**config.mk**
```make
export PLATFORM = asap7
export DESIGN_NAME = result_writeback
export DESIGN_NICKNAME = d
export VERILOG_FILES = /design/src/rtl/result_writeback.sv
export SDC_FILE = /design/constraint.sdc
export NUM_CORES = 1
export LEC_CHECK = 0
export BUFFER_PORTS_ARGS = -buffer_cell BUFx3_ASAP7_75t_R
export CAP_MARGIN = 20
export CORE_ASPECT_RATIO = 1.25
export CORE_MARGIN = 1.5
export CORE_UTILIZATION = 55
export CORNER = TC
export CTS_BUF_LIST = BUFx4_ASAP7_75t_R BUFx8_ASAP7_75t_R
export DETAILED_ROUTE_END_ITERATION = 6
export GPL_TIMING_DRIVEN = 1
export PLACE_DENSITY = 0.87
export SLEW_MARGIN = 20
export SYNTH_ARGS = -nofsm -noshare
export SYNTH_HDL_FRONTEND = slang
export SYNTH_SLANG_ARGS = --single-unit
```
**constraint.sdc**
```tcl
# times in ps, capacitances in fF
create_clock -name clk -period 560 [get_ports clk]
set_clock_uncertainty 20 [all_clocks]
set_input_delay 84 -clock clk [delete_from_list [all_inputs] [get_ports clk]]
set_output_delay 84 -clock clk [all_outputs]
set_load 0.5 [all_outputs]
```
**src/rtl/result_writeback.sv**
```systemverilog
// result_writeback
//   Captures per-lane MAC results and serialises them into the output memory,
//   one word per cycle, starting at a programmable base address. Asserts done
//   for one cycle once n_words words have been written.
// Ports:
//   clk, rst            clock; synchronous active-high reset
//   start               arm the block (honoured only while idle)
//   base_addr, n_words  first write address and word count, latched on start
//   acc_in_0..3         lane results; valid_in[i] qualifies acc_in_i
//   mem_we/addr/wdata   write port to the result RAM
//   busy                block is not idle
//   done                one-cycle completion pulse
//   overflow            sticky: results arrived while draining and were dropped
//   wr_count            words written in the current/last run
module result_writeback #(
  parameter int unsigned ACC_W  = 16,
  parameter int unsigned N_MACS = 4,
  parameter int unsigned ADDR_W = 8
) (
  input  logic              clk,
  input  logic              rst,
  input  logic              start,
  input  logic [ADDR_W-1:0] base_addr,
  input  logic [ADDR_W:0]   n_words,
  input  logic [ACC_W-1:0]  acc_in_0,
  input  logic [ACC_W-1:0]  acc_in_1,
  input  logic [ACC_W-1:0]  acc_in_2,
  input  logic [ACC_W-1:0]  acc_in_3,
  input  logic [N_MACS-1:0] valid_in,
  output logic              mem_we,
  output logic [ADDR_W-1:0] mem_addr,
  output logic [ACC_W-1:0]  mem_wdata,
  output logic              busy,
  output logic              done,
  output logic              overflow,
  output logic [ADDR_W:0]   wr_count
);

  typedef enum logic [1:0] {
    S_IDLE,
    S_ARMED,
    S_DRAIN,
    S_DONE
  } state_t;

  state_t              state_q, state_d;
  logic [ADDR_W-1:0]   addr_q, addr_d;
  logic [ADDR_W:0]     target_q, target_d;
  logic [ADDR_W:0]     wr_count_q, wr_count_d;
  logic                overflow_q, overflow_d;
  logic [N_MACS-1:0]   pending_q, pending_d;
  logic [ACC_W-1:0]    buf_q [N_MACS];
  logic [ACC_W-1:0]    buf_d [N_MACS];

  logic [ACC_W-1:0]    acc_lane [N_MACS];
  logic [ACC_W-1:0]    drain_data;

  always_comb begin
    for (int unsigned i = 0; i < N_MACS; i++) begin
      if (i == 0)      acc_lane[i] = acc_in_0;
      else if (i == 1) acc_lane[i] = acc_in_1;
      else if (i == 2) acc_lane[i] = acc_in_2;
      else             acc_lane[i] = acc_in_3;
    end
  end

  // Scan from the top lane down so the lowest set pending bit wins.
  always_comb begin
    drain_data = '0;
    for (int unsigned i = 0; i < N_MACS; i++) begin
      if (pending_q[N_MACS-1-i]) drain_data = buf_q[N_MACS-1-i];
    end
  end

  always_comb begin
    state_d    = state_q;
    addr_d     = addr_q;
    target_d   = target_q;
    wr_count_d = wr_count_q;
    overflow_d = overflow_q;
    pending_d  = pending_q;
    buf_d      = buf_q;

    unique case (state_q)
      S_IDLE: begin
        if (start) begin
          addr_d     = base_addr;
          target_d   = n_words;
          wr_count_d = '0;
          overflow_d = 1'b0;
          pending_d  = '0;
          state_d    = (n_words == '0) ? S_DONE : S_ARMED;
        end
      end
      S_ARMED: begin
        if (valid_in != '0) begin
          pending_d = valid_in;
          for (int unsigned i = 0; i < N_MACS; i++) begin
            if (valid_in[i]) buf_d[i] = acc_lane[i];
          end
          state_d = S_DRAIN;
        end
      end
      S_DRAIN: begin
        if (valid_in != '0) overflow_d = 1'b1;
        // x & (x-1) clears the lowest set bit: the lane written this cycle.
        pending_d  = pending_q & (pending_q - 1'b1);
        addr_d     = addr_q + 1'b1;
        wr_count_d = wr_count_q + 1'b1;
        if (wr_count_d == target_q) begin
          pending_d = '0;
          state_d   = S_DONE;
        end else if (pending_d == '0) begin
          state_d = S_ARMED;
        end
      end
      S_DONE: begin
        state_d = S_IDLE;
      end
      default: state_d = S_IDLE;
    endcase
  end

  always_ff @(posedge clk) begin
    if (rst) begin
      state_q    <= S_IDLE;
      addr_q     <= '0;
      target_q   <= '0;
      wr_count_q <= '0;
      overflow_q <= 1'b0;
      pending_q  <= '0;
      for (int unsigned i = 0; i < N_MACS; i++) buf_q[i] <= '0;
    end else begin
      state_q    <= state_d;
      addr_q     <= addr_d;
      target_q   <= target_d;
      wr_count_q <= wr_count_d;
      overflow_q <= overflow_d;
      pending_q  <= pending_d;
      for (int unsigned i = 0; i < N_MACS; i++) buf_q[i] <= buf_d[i];
    end
  end

  always_comb begin
    mem_we    = (state_q == S_DRAIN);
    mem_addr  = addr_q;
    mem_wdata = (state_q == S_DRAIN) ? drain_data : '0;
    busy      = (state_q != S_IDLE);
    done      = (state_q == S_DONE);
    overflow  = overflow_q;
    wr_count  = wr_count_q;
  end

endmodule
```
**asap7_excerpts/config.mk**
```make
# Excerpt of asap7/config.mk
# The design's config.mk overrides what is set with ?=.
export DONT_USE_CELLS          = *x1p*_ASAP7* *xp*_ASAP7*
export DONT_USE_CELLS          += SDF* ICG*
export PLACE_DENSITY ?= 0.60
export MIN_ROUTING_LAYER       ?= M2
export MIN_CLK_ROUTING_LAYER   ?= M4
export MAX_ROUTING_LAYER       ?= M7
```
**asap7_excerpts/tech.lef**
```lef
# Excerpt of asap7/lef/asap7_tech_1x_201209.lef
LAYER M1
  TYPE ROUTING ;
  DIRECTION VERTICAL ;
  PITCH 0.036 ;
  WIDTH 0.018 ;
END M1
LAYER M2
  TYPE ROUTING ;
  DIRECTION HORIZONTAL ;
  WIDTH 0.018 ;
  PITCH 0.045 0.036 ;
END M2
LAYER M3
  TYPE ROUTING ;
  DIRECTION VERTICAL ;
  PITCH 0.036 ;
  WIDTH 0.018 ;
END M3
LAYER M4
  TYPE ROUTING ;
  DIRECTION HORIZONTAL ;
  PITCH 0.048 ;
  WIDTH 0.024 ;
END M4
LAYER M5
  TYPE ROUTING ;
  DIRECTION VERTICAL ;
  PITCH 0.048 ;
  WIDTH 0.024 ;
END M5
LAYER M6
  TYPE ROUTING ;
  DIRECTION HORIZONTAL ;
  PITCH 0.064 ;
  WIDTH 0.032 ;
END M6
LAYER M7
  TYPE ROUTING ;
  DIRECTION VERTICAL ;
  PITCH 0.064 ;
  WIDTH 0.032 ;
  TYPE ROUTING ;
  DIRECTION VERTICAL ;
END M7
# Excerpt of asap7/lef/asap7sc7p5t_28_R_1x_220121a.lef
SITE asap7sc7p5t
  CLASS CORE ;
  SIZE 0.054 BY 0.270 ;
END asap7sc7p5t
```
**asap7_excerpts/setRC.tcl**
```tcl
# Excerpt of asap7/setRC.tcl
# kohm/um and fF/um, for estimates until the routed wires are extracted.
set_layer_rc -layer M2 -resistance 4.62311E-02 -capacitance 1.84542E-01
set_layer_rc -layer M3 -resistance 3.63251E-02 -capacitance 1.53955E-01
set_layer_rc -layer M4 -resistance 2.03083E-02 -capacitance 1.89434E-01
set_layer_rc -layer M5 -resistance 1.93005E-02 -capacitance 1.71593E-01
set_layer_rc -layer M6 -resistance 1.18619E-02 -capacitance 1.76146E-01
set_layer_rc -layer M7 -resistance 1.25311E-02 -capacitance 1.47030E-01
set_wire_rc -signal -resistance 3.23151E-02 -capacitance 1.73323E-01
set_wire_rc -clock -resistance 5.13971E-02 -capacitance 1.44549E-01
```
**asap7_excerpts/cells.lib**
```liberty
/* Parts of the Liberty data used for synthesis and timing (excerpt, values as in the source). It
   holds, for a selection of cell families, the type with the most total area after synthesis. It
   also covers part of the worst setup path after layout. Delay tables are given for some arcs of
   that path. Of an arc's conditions, only those that set its delay on the path are kept. All files
   have the units and conditions of the first. Everything else is left out. */
/* asap7/lib/NLDM/asap7sc7p5t_OA_RVT_TT_nldm_211120.lib.gz */
library (asap7sc7p5t_OA_RVT_TT_nldm_211120) {
  delay_model : table_lookup;
  capacitive_load_unit (1,ff);
  leakage_power_unit : "1pW";
  time_unit : "1ps";
  voltage_unit : "1V";
  nom_temperature : 25;
  nom_voltage : 0.7;
  operating_conditions (PVT_0P7V_25C) {
    process : 1;
    temperature : 25;
    voltage : 0.7;
  }
  lu_table_template (delay_template_7x7_x1) {
    variable_1 : input_net_transition;
    variable_2 : total_output_net_capacitance;
  }
  cell (OA211x2_ASAP7_75t_R) {
    area : 0.11664;
    leakage_power () {
      value : 158.446;
    }
    pin (Y) {
      direction : output;
      function : "(A1 * B * C) + (A2 * B * C)";
      max_capacitance : 92.16;
    }
    pin (A1) {
      direction : input;
      capacitance : 0.488092;
      rise_capacitance : 0.483123;
      fall_capacitance : 0.488092;
    }
    pin (A2) {
      direction : input;
      capacitance : 0.516908;
      rise_capacitance : 0.516651;
      fall_capacitance : 0.516908;
    }
    pin (B) {
      direction : input;
      capacitance : 0.393812;
      rise_capacitance : 0.393812;
      fall_capacitance : 0.387549;
    }
    pin (C) {
      direction : input;
      capacitance : 0.404454;
      rise_capacitance : 0.404454;
      fall_capacitance : 0.395856;
    }
  }
  cell (OA21x2_ASAP7_75t_R) {
    area : 0.10206;
    pin (Y) {
      direction : output;
      function : "(A1 * B) + (A2 * B)";
      max_capacitance : 92.16;
      timing () {
        related_pin : "B";
        timing_sense : positive_unate;
        timing_type : combinational;
        when : "(A1 * !A2)";
        cell_fall (delay_template_7x7_x1) {
          index_1 ("5, 10, 20, 40, 80, 160, 320");
          index_2 ("1.44, 2.88, 5.76, 11.52, 23.04, 46.08, 92.16");
          values ( \
            "16.9089, 19.8966, 25.0504, 34.6623, 53.4749, 90.9577, 165.795", \
            "18.7101, 21.695, 26.8477, 36.534, 55.3382, 92.8392, 167.642", \
            "22.3075, 25.2924, 30.4652, 40.0904, 58.9273, 96.4172, 171.268", \
            "28.3945, 31.4929, 36.7573, 46.3906, 65.257, 102.726, 177.593", \
            "36.7889, 40.1235, 45.6043, 55.4034, 74.2957, 111.751, 186.578", \
            "48.1863, 51.918, 57.7729, 67.7989, 86.6876, 124.128, 198.964", \
            "63.6884, 67.9923, 74.4557, 84.8882, 103.901, 141.344, 216.153" \
          );
        }
      }
    }
    pin (A1) {
      direction : input;
      capacitance : 0.554684;
      rise_capacitance : 0.547145;
      fall_capacitance : 0.554684;
    }
    pin (A2) {
      direction : input;
      capacitance : 0.584891;
      rise_capacitance : 0.583924;
      fall_capacitance : 0.584891;
    }
    pin (B) {
      direction : input;
      capacitance : 0.572654;
      rise_capacitance : 0.572654;
      fall_capacitance : 0.565111;
    }
  }
}
/* asap7/lib/NLDM/asap7sc7p5t_SEQ_RVT_TT_nldm_220123.lib */
library (asap7sc7p5t_SEQ_RVT_TT_nldm_220123) {
  lu_table_template (delay_template_7x7) {
    variable_1 : input_net_transition;
    variable_2 : total_output_net_capacitance;
  }
  cell (DFFHQNx1_ASAP7_75t_R) {
    area : 0.2916;
    leakage_power () {
      value : 229.737;
    }
    pin (QN) {
      direction : output;
      function : "IQN";
      max_capacitance : 46.08;
      timing () {
        related_pin : "CLK";
        timing_sense : non_unate;
        timing_type : rising_edge;
        cell_fall (delay_template_7x7) {
          index_1 ("5, 10, 20, 40, 80, 160, 320");
          index_2 ("0.72, 1.44, 2.88, 5.76, 11.52, 23.04, 46.08");
          values ( \
            "45.3965, 50.6291, 58.9449, 71.3712, 92.0028, 130.155, 205.035", \
            "47.1353, 52.3665, 60.6831, 73.1098, 93.7363, 131.906, 206.78", \
            "50.4067, 55.6394, 63.9543, 76.3841, 97.0178, 135.181, 210.049", \
            "56.0443, 61.2689, 69.5821, 82.014, 102.663, 140.816, 215.688", \
            "63.7522, 69.0054, 77.3232, 89.7627, 110.403, 148.556, 223.446", \
            "74.2208, 79.4393, 87.7537, 100.194, 120.85, 159.017, 233.905", \
            "88.24, 93.4425, 101.744, 114.199, 134.848, 173.039, 247.907" \
          );
        }
      }
    }
    pin (CLK) {
      direction : input;
      capacitance : 0.474736;
      rise_capacitance : 0.474467;
      fall_capacitance : 0.474736;
    }
    pin (D) {
      direction : input;
      capacitance : 0.558822;
      rise_capacitance : 0.558822;
      fall_capacitance : 0.555706;
    }
    ff (IQN,IQNN) {
      clocked_on : "CLK";
      next_state : "!D";
    }
  }
}
/* asap7/lib/NLDM/asap7sc7p5t_SIMPLE_RVT_TT_nldm_211120.lib.gz */
library (asap7sc7p5t_SIMPLE_RVT_TT_nldm_211120) {
  cell (NAND2x1_ASAP7_75t_R) {
    area : 0.08748;
    leakage_power () {
      value : 91.2355;
    }
    pin (Y) {
      direction : output;
      function : "(!A) + (!B)";
      max_capacitance : 46.08;
    }
    pin (A) {
      direction : input;
      capacitance : 0.990183;
      rise_capacitance : 0.990183;
      fall_capacitance : 0.953971;
    }
    pin (B) {
      direction : input;
      capacitance : 0.990331;
      rise_capacitance : 0.988843;
      fall_capacitance : 0.990331;
    }
  }
}
```
**Word level (Yosys, flattened, before mapping)**

Index checks and enable logic that the tools add are counted.

- Register bits: 97
- Input bits: 88
- Output and inout port bits: 37
- Logic and storage cells: 60

- Add/subtract/negate cells: 3
- Equality and inequality tests: 8
- Multiplexer cells: 22
- Bitwise operators: 1
- Reductions and logical operators: 16

Operators by type and width:

| operator | number |
|---|---|
| 16-bit two-way mux | 5 |
| 3-bit AND reduction | 7 |
| 9-bit one-hot mux with 2 select lines | 1 |
| 8-bit one-hot mux with 2 select lines | 1 |
| 4-bit two-way mux | 3 |
| 4-bit one-hot mux with 3 select lines | 1 |
| 2-bit two-way mux | 5 |
| 9-bit by 1-bit adder with 9-bit output, second input constant | 1 |
| 9-bit == test | 1 |
| 9-bit logical NOT | 1 |
| 9-bit two-way mux | 1 |
| 8-bit by 1-bit adder with 8-bit output, second input constant | 1 |
| 8-bit two-way mux | 1 |
| 2-bit one-hot mux with 4 select lines | 1 |
| 4-bit AND | 1 |
| 2-bit == test, second input constant | 2 |
| 4-bit logical NOT | 1 |
| 2-bit != test, second input constant | 2 |
| 2-bit AND reduction | 2 |
| 2-bit nonzero test | 2 |
| 4-bit nonzero test | 1 |
| 4-bit by 1-bit subtractor with 4-bit output, second input constant | 1 |
| 3-bit by 1-bit != test with 1-bit output, second input constant | 1 |
| 3-bit nonzero test | 1 |
| 5 further kinds | 6 |

**Logic depth before layout (Yosys ltp)**

- Depth in word-level cells: 6
- Gate-level depth with buffers: 8
- Mapped depth without buffers: 6

**Worst setup path after synthesis**

OpenSTA, ideal clock, no wires.

- Kind: register -> output
- Start: register state_q[1]
- End: output port mem_wdata[10]
- Arrival: 248.3 ps
- Data required time: 456.0 ps
- Path slack: 207.7 ps
- Cell stages (with the launch flop): 8
- Buffers on the path: 3
- Path through: DFFHQNx1 BUFx2 INVx1 NAND2x1 INVx1 BUFx2 BUFx2 OA21x2

- Word-level cells in the longest chain between the ends: 2

Ends and longest elaborated chain:

| item | line | RTL |
|---|---|---|
| from (decl) | 46 | `state_t state_q, state_d;` |
| from (signal assigned) | 134 | `state_q <= state_d;` |
| 2-bit == test | n/a |  |
| named net mem_we | 30 | `output logic mem_we,` |
| 16-bit two-way mux | 147 | `mem_wdata = (state_q == S_DRAIN) ? drain_data : '0;` |
| to (decl) | 32 | `output logic [ACC_W-1:0] mem_wdata,` |

The timed path passes the listed nets, and every way through them passes these cells.

**Final worst setup path**

- Start: register state_q[0]
- End: output port mem_wdata[9]

- Word-level cells in the longest chain between the ends: 2

Ends and longest elaborated chain:

| item | line |
|---|---|
| 2-bit == test | 147 |
| 16-bit two-way mux | 147 |

No other way between the ends.

**The excerpt's cells in the synthesized netlist**

Cells by type:

| cell type | number | area (um^2) |
|---|---|---|
| DFFHQNx1 | 97 | 28.285 |
| OA211x2 | 95 | 11.081 |
| NAND2x1 | 71 | 6.211 |
| OA21x2 | 47 | 4.797 |
| other types (29) | 256 | 22.905 |
| total | 566 | 73.279 |

**Worst setup path after layout, arc by arc**

Loads are pin plus wire capacitance. Wire resistance can move a delay away from a plain table lookup.

- Kind: register -> output
- Clock arrival at the launching flip-flop: 67.6 ps

Arc by arc:

| cell type | timing arc | transitions | input wire delay (ps) | input transition (ps) | output load (fF) | cell delay (ps) | arrival at the output (ps) |
|---|---|---|---|---|---|---|---|
| DFFHQNx1 | CLK->QN | rise->fall | 0.0 | 32.0 | 10.61 | 96.4 | 164.0 |
| NAND2x1 | A->Y | fall->rise | 0.6 | 89.2 | 10.28 | 79.2 | 243.9 |
| INVx1 | A->Y | rise->fall | 1.5 | 111.1 | 19.07 | 99.1 | 344.5 |
| OA21x2 | B->Y | fall->fall | 9.4 | 157.6 | 0.96 | 46.6 | 400.5 |
| BUFx3 | A->Y | fall->fall | 0.1 | 12.6 | 0.79 | 18.3 | 418.9 |

- Arrival: 418.9 ps
- Data required time: 456.0 ps
- Path slack: 37.1 ps

==> results.yml <==
placed_design:
  port_buffers: 124
  dp_hpwl_mm: 1.238
  gp_congestion: 0.5756
clocking:
  cts_buffers: 9
  postCtsHoldBufs: 0
  insertion_delay_ps: 68
  cts_tree: "done"
  htreeDepth: 3
  cts_sinks: 97
  cts_root_buffer: "BUFx4"
  cts_resized: 0
  ctsLongestPathBuffers: 2
  cts.clk_slew.worst_paths_ps: 33
  cts_setup_buffers: 0
setup_path:
  crit_start: "state_q[0]"
  worst_setup_path_start_kind: "register"
  path_class: "register to primary output"
  r2r_setup_slack_ps: 150
  critPathMaxFanout: 26
  arrival_ps: 419
  end_kind: "primary output"
  reg2reg_depth: 5
  r2r-end: "state_q[0]"
  regToRegStartpoint: "state_q[0]"
  cp-endpoint: "mem_wdata[9]"
  required_ps: 456
synthesis:
  synth_top_cell_by_area: "DFFHQNx1"
  avgSynthCellArea_um2: 0.1295
  synth_ff_type: "DFFHQNx1"
  netlist.area_leader.share_pct: 38.60
  synth_most_common_cell: "DFFHQNx1"
  syn-num-nets: 654
  ys_warn_count: 1
  synth_area_um2: 73.28
  synthArstFlopShare_pct: 0
  yosysUniqueCellTypes: 33
  yosys-top-cells-count: "DFFHQNx1 (97), OA211x2 (95), NAND2x1 (71), INVx1 (49), OA21x2 (47)"
  ys_seq_area_share_pct: 38.60
  synth_seq_cells: 97
  synth_area_leaders: "DFFHQNx1 (39%), OA211x2 (15%), NAND2x1 (8.5%)"
  syn_inst: 566
grt:
  grt.total_usage_pct: 9.392
  grt_max_degree: 41
  gr-total-overflow: 0
  grt_pass1_vias: 5275
  grt_pass1_wl_mm: 2.589
finish:
  final_util_pct: 66.36
  multi_input_area_um2: 38.97
  seqCellArea_um2: 28.29
  drive_gt1_share_pct: 47.98
  final_nets: 750
  area_growth_syn_to_layout_pct: 17.91
  n_antenna_cell: 0
  fill_cells: 671
flow_run:
  maxCapViolCount: 0
floorplan:
  dieArea_um2: 211.9
  ios: 125
  die_h_um: 15.91
  initial_core_util_pct: 56.28
  fp-row-count: 47
  fp.dieW_um: 13.32
  coreArea_um2: 130.2
power:
  leakage_nw: 81.23
  power_density_nw_per_um2: 5946
  total_power_mw: 0.5137
  ir_drop_uv: 2207
timing:
  fin_crit_sh_pct: 93.38
  max_freq_mhz: 1912
  period_needed_ps: 522.9
  setup_viol: 0
  finalMaxSlewViolations: 0
  final.setup.tns_ps: 0
  hold_viol: 0
  rsz0062_at_grt: "false"
  slew_headroom_pct: 40.77
  worst_pin_slew_ps: 189.5
drt:
  ant_nets: 0
  drc: 0
  drt_first_pass_iters: 4
  route.vias.total: 5509
  totalWireLength_mm: 1.660
  wl_per_cell_um: 2.181
  drt-initial-drc-count: 162
  via_per_inst: 7.239
outcome:
  run_status: "finished clean"
hold_path:
  min_path_cells: 2
  hp-class: "primary input to register"
## where the power goes
group | internal (mW) | switching (mW) | leakage (nW)
Combinational | 0.0751 | 0.0624 | 57.6
Clock | 0.0377 | 0.0804 | 2.00
Sequential | 0.238 | 0.0200 | 21.7
## kinds of logic after synthesis
logic type / count (synthesis) / synth area share (%)
xor gates and xnor gates: 10 / 2.209
and+or+nand+nor: 145 / 18.05
buffers and inverters: 98 / 8.217
DFF: 97 / 38.60
AOI/OAI and AO/OA: 216 / 32.93
## cell usage in the layout (no fill, tap or decap), drive strengths merged, types with 2 or more instances in the layout
cell type	n
BUF	143
AND4	3
NOR2	23
OR4	9
AOI211	3
CKINVDC	3
OAI22	3
AO21	30
OR3	16
AND3	6
NAND2	71
AO32	2
XNOR2	6
OAI21	22
AO221	4
OR2	6
XOR2	4
AOI21	9
INV	53
AND2	7
OA211	95
OA21	47
OR5	2
DFFHQN	97
## worst min path at each step
| stage | end | slack (ps) | startpoint |
|---|---|---|---|
| floorplan | wr_count[3] | 49 | wr_count[3] |
| global placement | wr_count[3] | 51 | wr_count[3] |
| detailed placement | wr_count[3] | 54 | wr_count[3] |
| CTS | buf_q[7] | 19 | acc_in_3[7] |
| global route | buf_q[38] | 16 | acc_in_1[6] |
| finish | buf_q[8] | 20 | acc_in_3[8] |
## cell type report
cell class | instances | share of cell area, %
multi-input cells | 371 | 45.11
flip-flops and latches | 97 | 32.74
repair buffers | 134 | 13.84
well taps | 94 | 3.172
inverters | 49 | 2.497
clock inverters | 7 | 1.586
clock buffers | 9 | 1.063
## worst max-delay path: stages, from the launching register on
cell	delay (ps)
DFFHQNx1	96
NAND2x1	79
INVx1	99
OA21x2	47
BUFx3	18
## per-layer routing
metal  vias to the layer above  GRT usage, %  wire length (um)  part of all wire, %
M4                          71         3.514               190                   11
M1                        2179             -                 -                    -
M7                           -             0                 0                    0
M5                           0         4.003                91                  5.5
M3                         343         19.41               823                   50
M2                        2916         18.81               554                   33
M6                           0             0                 0                    0
## state kept, by name, indices dropped and copies added, names as in the netlist
signal	count
buf_q	64
mem_addr	8
overflow	1
pending_q	4
state_q	2
target_q	9
wr_count	9
## stage by stage
step                      instance area, um^2  hold WS, ps  setup slack, ps  cells
after floorplan                         73.28        48.73            207.7    566
after global placement                  83.53        51.26            129.5    741
after detailed placement                83.53        53.91            120.1    741
after CTS                               85.82        18.89            40.18    757
after global routing                    86.40        15.72            22.01    761
final                                   86.40        19.78            37.05    761
No activity file was read; power rests on OpenSTA's default activity.
